`config.mk`:
```
export PLATFORM = ihp-sg13g2
export DESIGN_NAME = mux_n_1_rr
export DESIGN_NICKNAME = d
export VERILOG_FILES = /design/src/rtl/mux_pkg.sv /design/src/rtl/rr_pick.sv /design/src/rtl/mux_n_1_rr.sv
export SDC_FILE = /design/constraint.sdc
export NUM_CORES = 1
export LEC_CHECK = 0
export BUFFER_PORTS_ARGS = -buffer_cell sg13g2_buf_2
export CAP_MARGIN = 20
export CORE_AREA = 20 20 93 96
export CTS_CLUSTER_DIAMETER = 60
export DETAILED_ROUTE_END_ITERATION = 6
export DIE_AREA = 0 0 113 116
export PLACE_DENSITY_LB_ADDON = 0.25
export SYNTH_ARGS = -nofsm -noshare
export SYNTH_HDL_FRONTEND = slang
export SYNTH_SLANG_ARGS = --single-unit
```
`constraint.sdc`:
```
create_clock -name clk_i -period 2 [get_ports clk_i]
set_input_delay 0.3 -clock clk_i [delete_from_list [all_inputs] [get_ports clk_i]]
set_output_delay 0.3 -clock clk_i [all_outputs]
set_load 0.02 [all_outputs]
```
`src/rtl/mux_pkg.sv`:
```
// Shared constants and helpers for the N:1 round-robin multiplexer.
package mux_pkg;

   localparam logic MODE_MANUAL = 1'b0;
   localparam logic MODE_RR     = 1'b1;

   // A width of at least one bit keeps single-channel selects legal.
   function automatic int clog2_min1(input int n);
      return (n <= 2) ? 1 : $clog2(n);
   endfunction

endpackage

```
`src/rtl/rr_pick.sv`:
```
// Combinational round-robin picker: the first set request at or after ptr_i, wrapping at NUM_CH.
module rr_pick
   import mux_pkg::*;
#(
   parameter  int NUM_CH = 4,
   localparam int SEL_W  = clog2_min1(NUM_CH)
) (
   input  logic [NUM_CH-1:0] req_i,
   input  logic [SEL_W-1:0]  ptr_i,
   output logic              gnt_vld_o,
   output logic [SEL_W-1:0]  gnt_idx_o
);

   localparam logic [SEL_W:0] NUM_CH_W = (SEL_W+1)'(NUM_CH);

   logic [NUM_CH-1:0] req_rot;
   logic [SEL_W-1:0]  off;
   logic [SEL_W:0]    sum;

   // Rotating a doubled copy wraps at NUM_CH, even when NUM_CH is not a power of two.
   assign req_rot = NUM_CH'({req_i, req_i} >> ptr_i);

   always_comb begin
      off = '0;
      for (int i = NUM_CH-1; i >= 0; i--) begin
         if (req_rot[i]) off = SEL_W'(i);
      end
   end

   assign gnt_vld_o = |req_rot;
   assign sum       = {1'b0, ptr_i} + {1'b0, off};
   assign gnt_idx_o = (sum >= NUM_CH_W) ? SEL_W'(sum - NUM_CH_W) : sum[SEL_W-1:0];

endmodule

```
`src/rtl/mux_n_1_rr.sv`:
```
// N:1 valid/ready multiplexer with a registered output, selecting either manually or round-robin.
// Defining MUX_SEL_ERR_EN adds sel_err_o, which flags an out-of-range manual select.
module mux_n_1_rr
   import mux_pkg::*;
#(
   parameter  int WIDTH  = 8,
   parameter  int NUM_CH = 4,
   localparam int SEL_W  = clog2_min1(NUM_CH)
) (
   input  logic                    clk_i,
   input  logic                    rst_ni,
   input  logic [NUM_CH*WIDTH-1:0] data_i,
   input  logic [NUM_CH-1:0]       valid_i,
   output logic [NUM_CH-1:0]       ready_o,
   input  logic                    mode_i,
   input  logic [SEL_W-1:0]        sel_i,
   output logic [WIDTH-1:0]        data_o,
   output logic                    valid_o,
   output logic [SEL_W-1:0]        ch_o,
`ifdef MUX_SEL_ERR_EN
   output logic                    sel_err_o,
`endif
   input  logic                    ready_i
);

   localparam logic [SEL_W-1:0] LAST_CH = SEL_W'(NUM_CH-1);

   logic [WIDTH-1:0] data_q, data_d;
   logic             valid_q, valid_d;
   logic [SEL_W-1:0] ch_q, ch_d;
   logic [SEL_W-1:0] ptr_q, ptr_d;

   logic             load_en;
   logic             man_vld;
   logic             rr_vld;
   logic [SEL_W-1:0] rr_idx;
   logic             gnt_vld;
   logic [SEL_W-1:0] gnt_idx;
   logic [WIDTH-1:0] gnt_data;

   assign load_en = !valid_q || ready_i;

   rr_pick #(.NUM_CH(NUM_CH)) u_rr_pick (
      .req_i     (valid_i),
      .ptr_i     (ptr_q),
      .gnt_vld_o (rr_vld),
      .gnt_idx_o (rr_idx)
   );

   // Selects of NUM_CH and above match no channel, so they give no grant.
   always_comb begin
      man_vld = 1'b0;
      for (int k = 0; k < NUM_CH; k++) begin
         if (sel_i == SEL_W'(k) && valid_i[k]) man_vld = 1'b1;
      end
   end

   always_comb begin
      gnt_vld = (mode_i == MODE_RR) ? rr_vld : man_vld;
      gnt_idx = (mode_i == MODE_RR) ? rr_idx : sel_i;
   end

   always_comb begin
      ready_o  = '0;
      gnt_data = '0;
      for (int k = 0; k < NUM_CH; k++) begin
         if (gnt_idx == SEL_W'(k)) begin
            gnt_data   = data_i[k*WIDTH +: WIDTH];
            ready_o[k] = load_en && gnt_vld;
         end
      end
   end

   always_comb begin
      data_d  = data_q;
      valid_d = valid_q;
      ch_d    = ch_q;
      ptr_d   = ptr_q;
      if (load_en) begin
         valid_d = gnt_vld;
         if (gnt_vld) begin
            data_d = gnt_data;
            ch_d   = gnt_idx;
            if (mode_i == MODE_RR) ptr_d = (gnt_idx == LAST_CH) ? '0 : gnt_idx + 1'b1;
         end
      end
   end

   always_ff @(posedge clk_i or negedge rst_ni) begin
      if (!rst_ni) begin
         data_q  <= '0;
         valid_q <= 1'b0;
         ch_q    <= '0;
         ptr_q   <= '0;
      end else begin
         data_q  <= data_d;
         valid_q <= valid_d;
         ch_q    <= ch_d;
         ptr_q   <= ptr_d;
      end
   end

   assign data_o  = data_q;
   assign valid_o = valid_q;
   assign ch_o    = ch_q;

`ifdef MUX_SEL_ERR_EN
   localparam logic [SEL_W:0] NUM_CH_W = (SEL_W+1)'(NUM_CH);

   logic sel_err_q, sel_err_d;

   assign sel_err_d = (mode_i == MODE_MANUAL) && ({1'b0, sel_i} >= NUM_CH_W);

   always_ff @(posedge clk_i or negedge rst_ni) begin
      if (!rst_ni) sel_err_q <= 1'b0;
      else         sel_err_q <= sel_err_d;
   end

   assign sel_err_o = sel_err_q;
`endif

endmodule

```
==> results of run 1 <==
==> worst paths after layout <==
kind / end / slack (ns) / cells past startpoint
max in group asynchronous: data_o[5] / 1.33 / 2
worst max-delay path: ready_o[0] / 0.31 / 7
worst max register to register: data_o[7] / 0.56 / 8
min in group asynchronous: ch_o[0] / 0.36 / 1
worst min register to register: data_o[5] / 0.30 / 2
worst min-delay path: data_o[5] / 0.30 / 2
==> cell families after synthesis <==
| family | Yosys count |
|---|---|
| buf+inv | 19 |
| mux | 11 |
| simple gates | 56 |
| flops | 13 |
| compound gates | 65 |
==> placed cells by master, fill, tap and decap left out <==
master	count
buf_4	3
or4_1	3
buf_1	10
buf_2	56
a22oi_1	17
inv_1	12
nand2_2	1
a21oi_1	10
a21oi_2	5
and2_1	1
nor2_2	3
nand2b_1	9
nor4_1	3
nor2b_1	6
or2_1	2
o21ai_1	20
a221oi_1	6
nor2b_2	3
mux4_1	1
nor3_2	1
dfrbpq_1	13
nor4_2	2
nor3_1	2
nand2_1	4
nand2b_2	2
nor2_1	13
mux2_1	10
or3_1	1
a21o_1	7
==> where the power goes <==
group,total (mW),switching (mW),internal [mW]
Sequential,0.476,0.0346,0.441
Combinational,0.405,0.226,0.179
Clock,0.118,0.0607,0.0570
==> through the flow <==
stage	hold slack (ns)	worst slack, ns	instance area, sq um
after floorplan	0.318	0.562	2330
after global placement	0.289	0.315	2770
after detailed placement	0.289	0.320	2770
after CTS	0.306	0.301	2820
after global routing	0.325	0.187	2820
final	0.304	0.309	2820
==> layout make-up <==
cell class                 instances  share of cell area
sequential                        13               0.226
clock buffer                       3              0.0155
inverter                          11              0.0213
timing repair buffer              66               0.206
clock inverter                     1             0.00193
multi-input combinational        132               0.529
==> sequential cells by signal (all words and copies together), names as in the netlist <==
signal,count
valid_o,1
ch_o,2
ptr_q,2
data_o,8
==> per-layer routing <==
layer / GRT usage / part of all wire
Metal5: 0 / 0
Metal4: 0 / 0.033
Metal3: 0.0993 / 0.45
Metal2: 0.156 / 0.52
==> worst reg2reg max path: cells and delay by family, from the launching register on <==
| kind | cells | stage delay (ns) |
|---|---|---|
| AO/OA/AOI/OAI | 4 | 0.34 |
| buffers and inverters | 2 | 0.38 |
| flip-flops | 1 | 0.24 |
| multiplexers | 1 | 0.21 |
| AND/OR/NAND/NOR | 1 | 0.16 |
==> run metrics, run 1 <==
run status finished, final reports clean; fillcell total 328; grt ovf 0; Slew HR 0.805; Post-synth top flop dfrbpq_1; startpoint types flip-flop; drt wl/cell 26.9 microns; TritonCTS buffer count 3; Slew Limit Fails 0; Max Root-Sink Buffers 2; vias in the first global route 1,445; top-count cell post-synth o21ai_1; post-DP HPWL 4990 microns; Worst Path Required 1.70 ns; P_leak 161 nW; setup_tns 0 ns; I/O pins 57; overall global routing resource usage 0.0624; total power 998 uW; Net Count, Synth 206; # Max-Cap Violations 0; final core occ 0.541; DRC 0; Critical Path, Cell by Cell nand2b_1 > a21oi_2 > nor3_2 > a21oi_2 > inv_1 > nor2_1 > buf_2; WS Path Type reg2out; crit-path leading delay family simple AND/OR/NAND/NOR gates; Resized Gates After CTS 0; fraction of the mapped netlist area in compound gates 0.303; initial antenna violation count 0; Finished Layout Cells 226; Routed Antenna Nets 0; Cell Rows 19; CTS tree built; critical path peak fanout 8; die area 13,100 sq um; Metal4 wire len 200 microns; Initial Util 0.447; largest family of logic cells by synthesized area compound AO/OA/AOI/OAI gates; VDD IR max 2.29 mV; tap cell count 0; first-pass GRT wire length 9270 microns; Worst Path Arrival 1.39 ns; syn avg cell area 14.2 sq um; xor/xnor share of the synthesized area 0; area of the multi-input gates 1490 sq um; Port Buffers 56; Die Span X 113 microns; worst r2r src ptr_q[0]; RSZ-0062 raised after global routing no; diode count 0; list of most frequent post-synthesis cells o21ai_1 (20), a22oi_1 (17), dfrbpq_1 (13), nor2_1 (13), inv_1 (11); initial DRC count 119; Fmax 591 MHz; WL Metal2 3140 microns; clk_skew 0.00462 ns; Via Count 1,444; period utilization 0.846; most used cell along the critical path a21oi_2; mux share of post-synthesis cell area 0.0943; Worst Hold Class reg2reg; synthesized area 2330 sq um; Synth area leaders dfrbpq_1 (27%), a22oi_1 (7.9%), mux2_1 (7.8%); Tmin final 1.69 ns; Die Span Y 116 microns; post-synthesis sequential area ratio 0.274; Cells after DPL 222; First-pass DRT Iterations 4; Crit. End Element primary output; Clk Tree Root Cell buf_4; Metal3 routed WL 2750 microns; Slew @ Worst Pin 0.489 ns; CTS Sinks 13; max-fanout violation count 0; WL final 6090 microns; share of layout cells above drive strength 1 0.336; Via density 6.39; #FFs+latches synth 13; Post-CTS Setup Bufs 0; Final Hold Fails 0; Clock transition at path regs 0.05 ns; Nets 269; Slowest-stage cell, CP dfrbpq_1; largest net degree at the start of global routing 9; H-Tree Depth 1; CP startpoint ptr_q[0]; top-area cell type share of the netlist area 0.274; Netlist cell types 31; Hold Buf Count CTS 0; Yosys warning total 1; Skew-Pair Late Insertion Delay 0.18 ns; setup violators final 0; worst stage delay on the critical path 0.26 ns; Reg area 637 sq um; Layout area overhead 21.0%; Bufs and invs on worst path 2; area of the core 5210 sq um; area leader, netlist dfrbpq_1; Placer Congestion 0.509; P per Cell Area 355 nW/um^2; Synth Instances 164; HP Start data_o[5]; simple-gate portion of the synthesized area 0.242
Power figures use the tool's default switching activity.
==> run 2: changes to the inputs <==
clock period = 1.5 ns   (was 2 ns; I/O delays follow)
==> run metrics, run 2 (same netlist as run 1, synthesis figures left out) <==
# Max-Cap Violations 0 (unchanged); Slew HR 0.866 (was 0.805); FF-to-FF setup slack 0.21 ns (was 0.56 ns); Layout area overhead 24.2% (was 21.0%); I/O pins 57 (unchanged); initial DRC count 77 (was 119); CTS Sinks 13 (unchanged); clk_skew 0.00936 ns (was 0.00462 ns); fillcell total 322 (was 328); Tmin final 1.43 ns; Die Span X 113 microns (unchanged); Final Hold Fails 0 (unchanged); Via Count 1,453 (was 1,444); CTS tree built (unchanged); Max Root-Sink Buffers 2 (unchanged); Psw 438 uW (was 322 uW); setup violators final 0 (unchanged); Slew @ Worst Pin 0.335 ns (was 0.489 ns); setup_tns 0 ns (unchanged); critical path peak fanout 8 (unchanged); Nets 279 (was 269); VDD IR max 5.93 mV (was 2.29 mV); First-pass DRT Iterations 4 (unchanged); drt wl/cell 25.9 microns (was 26.9 microns); grt ovf 0 (unchanged); period utilization 0.954; Worst Path Required 1.27 ns (was 1.70 ns); Skew-Pair Late Insertion Delay 0.18 ns (about the same); max-fanout violation count 0 (unchanged); run status finished, final reports clean (unchanged); Placer Congestion 0.495 (was 0.509); WL final 6120 microns (was 6090 microns); final worst slack 0.0697 ns (was 0.309 ns); share of layout cells above drive strength 1 0.331 (was 0.336); area of the core 5210 sq um (unchanged); Metal3 routed WL 2720 microns (was 2750 microns); Clock transition at path regs 0.06 ns (was 0.05 ns); power share of the clock group 0.119 (was 0.118); Fmax 699 MHz; H-Tree Depth 1 (unchanged); WS Path Type reg2out (unchanged); most common cell after layout, fill and taps aside buf_2 (unchanged); Metal4 wire len 173 microns (was 200 microns); Pint 923 uW (was 677 uW); post-DP HPWL 5100 microns (was 4990 microns); die area 13,100 sq um (unchanged); most frequent cells in the layout buf_2 (57), o21ai_1 (20), buf_1 (19) (was buf_2 (56), o21ai_1 (20), a22oi_1 (17)); P_leak 155 nW (was 161 nW); max FFs per register 8 (unchanged); largest net degree at the start of global routing 9 (unchanged); Cell Rows 19 (unchanged); overall global routing resource usage 0.0638 (was 0.0624); TritonCTS buffer count 3 (unchanged); WL Metal2 3230 microns (was 3140 microns); sequential share of power 0.466 (was 0.476); Via density 6.16 (was 6.39); DRC 0 (unchanged); vias in the first global route 1,509 (was 1,445); Worst Hold Class in2reg (was reg2reg); WHS Path Cells 3 (was 2); diode count 0 (unchanged); Initial Util 0.447 (unchanged); pre-CTS setup slack 0.147 ns (was 0.320 ns); Die Span Y 116 microns (unchanged); Crit. End Element primary output (unchanged); startpoint types flip-flop (unchanged); reg2reg path depth 8 (unchanged); RSZ-0062 raised after global routing no (unchanged); Routed Antenna Nets 0 (unchanged); P per Cell Area 471 nW/um^2 (was 355 nW/um^2); Worst Path Arrival 1.21 ns (was 1.39 ns); tap cell count 0 (unchanged); Clk Tree Root Cell buf_4 (unchanged); Switching Share 0.322 (about the same); first-pass GRT wire length 9420 microns (was 9270 microns); initial antenna violation count 0 (unchanged); Port Buffers 56 (unchanged); Gate power share 0.416 (was 0.406); Slew Limit Fails 0 (unchanged)
run 2: area by class of cell:
cell class              count  area [sq um]  area share
flip-flops and latches     13           639       0.221
clock buffers               3          43.5      0.0151
inverters                  11          59.9      0.0207
repair buffers             76           655       0.226
multi-input cells         132          1490       0.515
clock inverters             1          5.44     0.00188
run 2: final timing paths:
check / from / endpoint
worst max-delay path: ptr_q[1] / ready_o[2]
worst min-delay path: data_i[1] / data_o[1]
worst max register to register: ptr_q[1] / data_o[7]
worst min register to register: ch_o[0] / ch_o[0]
max in group asynchronous: rst_ni / data_o[5]
min in group asynchronous: rst_ni / ch_o[0]
run 2: layer usage:
metal   vias to the layer above  share of wire  GRT usage
Metal5                        -              0          0
Metal4                        0          0.028          0
Metal3                       46           0.44      0.103
Metal2                      646           0.53      0.157
Metal1                      761              -          -
run 2: repair_timing:
action / 4_1_cts / 5_1_grt
resized for setup: 0 / 1
setup buffers: 0 / 3
hold buffers: 0 / 0
setup endpoints to repair: 0 / 4
run 2: power groups by stage:
stage               registers (mW)  clock network, mW  logic [mW]
finish                       0.634              0.161       0.566
global route                 0.639              0.178       0.620
CTS                          0.631              0.165       0.557
detailed placement           0.639                  0       0.554
global placement             0.636                  0       0.553
floorplan                    0.677                  0       0.331
run 2: worst max-delay path, cell delays in order, from the launching register on:
cell      delay [ns]
dfrbpq_2        0.24
nor2b_1         0.10
a21o_1          0.12
o21ai_1         0.17
a21oi_2         0.11
nand2b_2        0.14
nor2_2          0.05
buf_2           0.10
run 2: through the flow:
step                power (mW)  utilization  hold slack, ns  instances  instance area [sq um]
CTS                       1.35        0.551           0.245        233                   2870
floorplan                 1.01            -           0.318        164                   2330
global placement          1.19        0.542           0.271        229                   2820
finish                    1.36        0.556           0.252        236                   2890
detailed placement        1.19        0.542           0.275        229                   2820
global route              1.44        0.556           0.252        236                   2890
==> run 3: changes to the inputs <==
CELL_PAD_IN_SITES_DETAIL_PLACEMENT = 0   (was unset)
CELL_PAD_IN_SITES_GLOBAL_PLACEMENT = 1   (was unset)
CORE_AREA = 20 20 104 107   (was 20 20 93 96)
DIE_AREA = 0 0 124 127   (was 0 0 113 116)
==> run metrics, run 3 (same netlist as run 1, synthesis figures left out) <==
WL Metal2 3320 microns (was 3230 microns); Worst Path Arrival 1.19 ns (was 1.21 ns); Port Buffers 56 (unchanged); DRC 0 (unchanged); initial antenna violation count 0 (unchanged); CTS Sinks 13 (unchanged); Clock transition at path regs 0.05 ns (was 0.06 ns); Via density 5.94 (was 6.16); run status finished, final reports clean (unchanged); Via Count 1,397 (was 1,453); FF-to-FF End data_o[3] (was data_o[7]); fillcell total 467 (was 322); # Max-Cap Violations 0 (unchanged); vias in the first global route 1,442 (was 1,509); worst r2r src ptr_q[1] (unchanged); final instance area 2880 sq um (was 2890 sq um); Tmin final 1.42 ns (was 1.43 ns); Placer Congestion 0.513 (was 0.495); Routed Antenna Nets 0 (unchanged); WL final 6220 microns (was 6120 microns); CTS tree built (unchanged); drt wl/cell 26.4 microns (was 25.9 microns); first-pass GRT wire length 9270 microns (was 9420 microns); end of the critical path ready_o[2] (unchanged); Slew HR 0.885 (was 0.866); area of the core 6950 sq um (was 5210 sq um); Nets 278 (was 279); FF-to-FF setup slack 0.11 ns (was 0.21 ns); CP startpoint ptr_q[1] (unchanged); Fmax 707 MHz (was 699 MHz); TritonCTS buffer count 3 (unchanged); area of the multi-input gates 1490 sq um (unchanged); max FFs per register 8 (unchanged); tap cell count 0 (unchanged); RSZ-0062 raised after global routing yes (was no); Slew @ Worst Pin 0.287 ns (was 0.335 ns); Worst Hold Class in2reg (unchanged); P_leak 265 nW (was 155 nW); WS Path Type reg2out (unchanged); Cell Rows 22 (was 19); Slew Limit Fails 0 (unchanged); P per Cell Area 465 nW/um^2 (was 471 nW/um^2); Die Span X 124 microns (was 113 microns); Initial Util 0.335 (was 0.447); post-DP HPWL 5270 microns (was 5100 microns); clk_skew 0.000359 ns (was 0.00936 ns); grt ovf 0 (unchanged); Worst Path Required 1.27 ns (about the same); die area 15,700 sq um (was 13,100 sq um); final worst slack 0.0849 ns (was 0.0697 ns); area post-placement 2810 sq um (was 2820 sq um); Metal3 routed WL 2770 microns (was 2720 microns); I/O pins 57 (unchanged); most frequent cells in the layout buf_2 (57), o21ai_1 (20), buf_1 (18) (was buf_2 (57), o21ai_1 (20), buf_1 (19)); pre-CTS setup slack 0.125 ns (was 0.147 ns); reg2reg path depth 9 (was 8); Clk Tree Root Cell buf_4 (unchanged); Hold Buf Count CTS 0 (unchanged); H-Tree Depth 1 (unchanged); most common cell after layout, fill and taps aside buf_2 (unchanged); largest net degree at the start of global routing 9 (unchanged); Die Span Y 127 microns (was 116 microns); initial DRC count 40 (was 77); max-fanout violation count 0 (unchanged); Reg area 639 sq um (unchanged); diode count 0 (unchanged); Skew-Pair Late Insertion Delay 0.17 ns (was 0.18 ns); First-pass DRT Iterations 4 (unchanged); Max Root-Sink Buffers 2 (unchanged); Metal4 wire len 126 microns (was 173 microns); overall global routing resource usage 0.0522 (was 0.0638); share of layout cells above drive strength 1 0.332 (was 0.331); critical path peak fanout 8 (unchanged); startpoint types flip-flop (unchanged); VDD IR max 4.05 mV (was 5.93 mV); setup violators final 0 (unchanged); Crit. End Element primary output (unchanged); Layout area overhead 23.9% (was 24.2%); period utilization 0.943 (was 0.954); Final Hold Fails 0 (unchanged)
==> run 3: cell count changes in the layout (fill, tap and decap cells not counted), sizes merged <==
cell,before,now
buf,79,78
==> run 3: metal layers <==
metal	global-route usage	part of all wire
Metal2	0.131	0.53
Metal3	0.0840	0.45
Metal4	0	0.020
Metal5	0	0
==> run 3: how the worst min path moves through the flow <==
stage / from / to / slack [ns] / cells past startpoint
6_report: data_i[1] / data_o[1] / 0.25 / 3
3_3_place_gp: ch_o[0] / ch_o[0] / 0.27 / 2
5_1_grt: data_i[3] / data_o[3] / 0.25 / 3
4_1_cts: data_i[5] / data_o[5] / 0.25 / 3
2_1_floorplan: rst_ni / ch_o[0] / 0.32 / 0
3_5_place_dp: ch_o[0] / ch_o[0] / 0.28 / 2
==> run 3: stage by stage <==
stage,instances,util,TNS (ns),hold slack (ns),power (mW)
detailed placement,228,0.405,0,0.278,1.19
CTS,233,0.413,0,0.249,1.35
finish,235,0.415,0,0.253,1.34
floorplan,164,-,0,0.318,1.01
global route,235,0.415,-0.00315,0.255,1.42
global placement,228,0.405,0,0.275,1.20
==> run 3: layout make-up <==
class | count | share of cell area
Timing Repair Buffer | 75 | 0.225
Clock buffer | 3 | 0.0151
Multi-Input combinational cell | 132 | 0.516
Sequential cell | 13 | 0.221
Clock inverter | 1 | 0.00189
Inverter | 11 | 0.0208
==> run 3: timing repair <==
action	4_1_cts	5_1_grt
pin swaps	0	2
endpoints found under the setup margin	1	4
gates resized for setup	0	1
setup buffers	1	2
==> run 3: critical path, stage by stage (launching register included) <==
cell	delay, ns
dfrbpq_2	0.24
nor2b_1	0.10
a21o_1	0.12
o21ai_1	0.16
a21oi_2	0.11
nand2b_2	0.14
nor2_2	0.05
buf_2	0.10
==> run 3: power by group <==
group          switching [mW]  internal [mW]  total (mW)
clock network          0.0739         0.0758       0.150
registers              0.0474          0.591       0.638
logic                   0.299          0.253       0.552
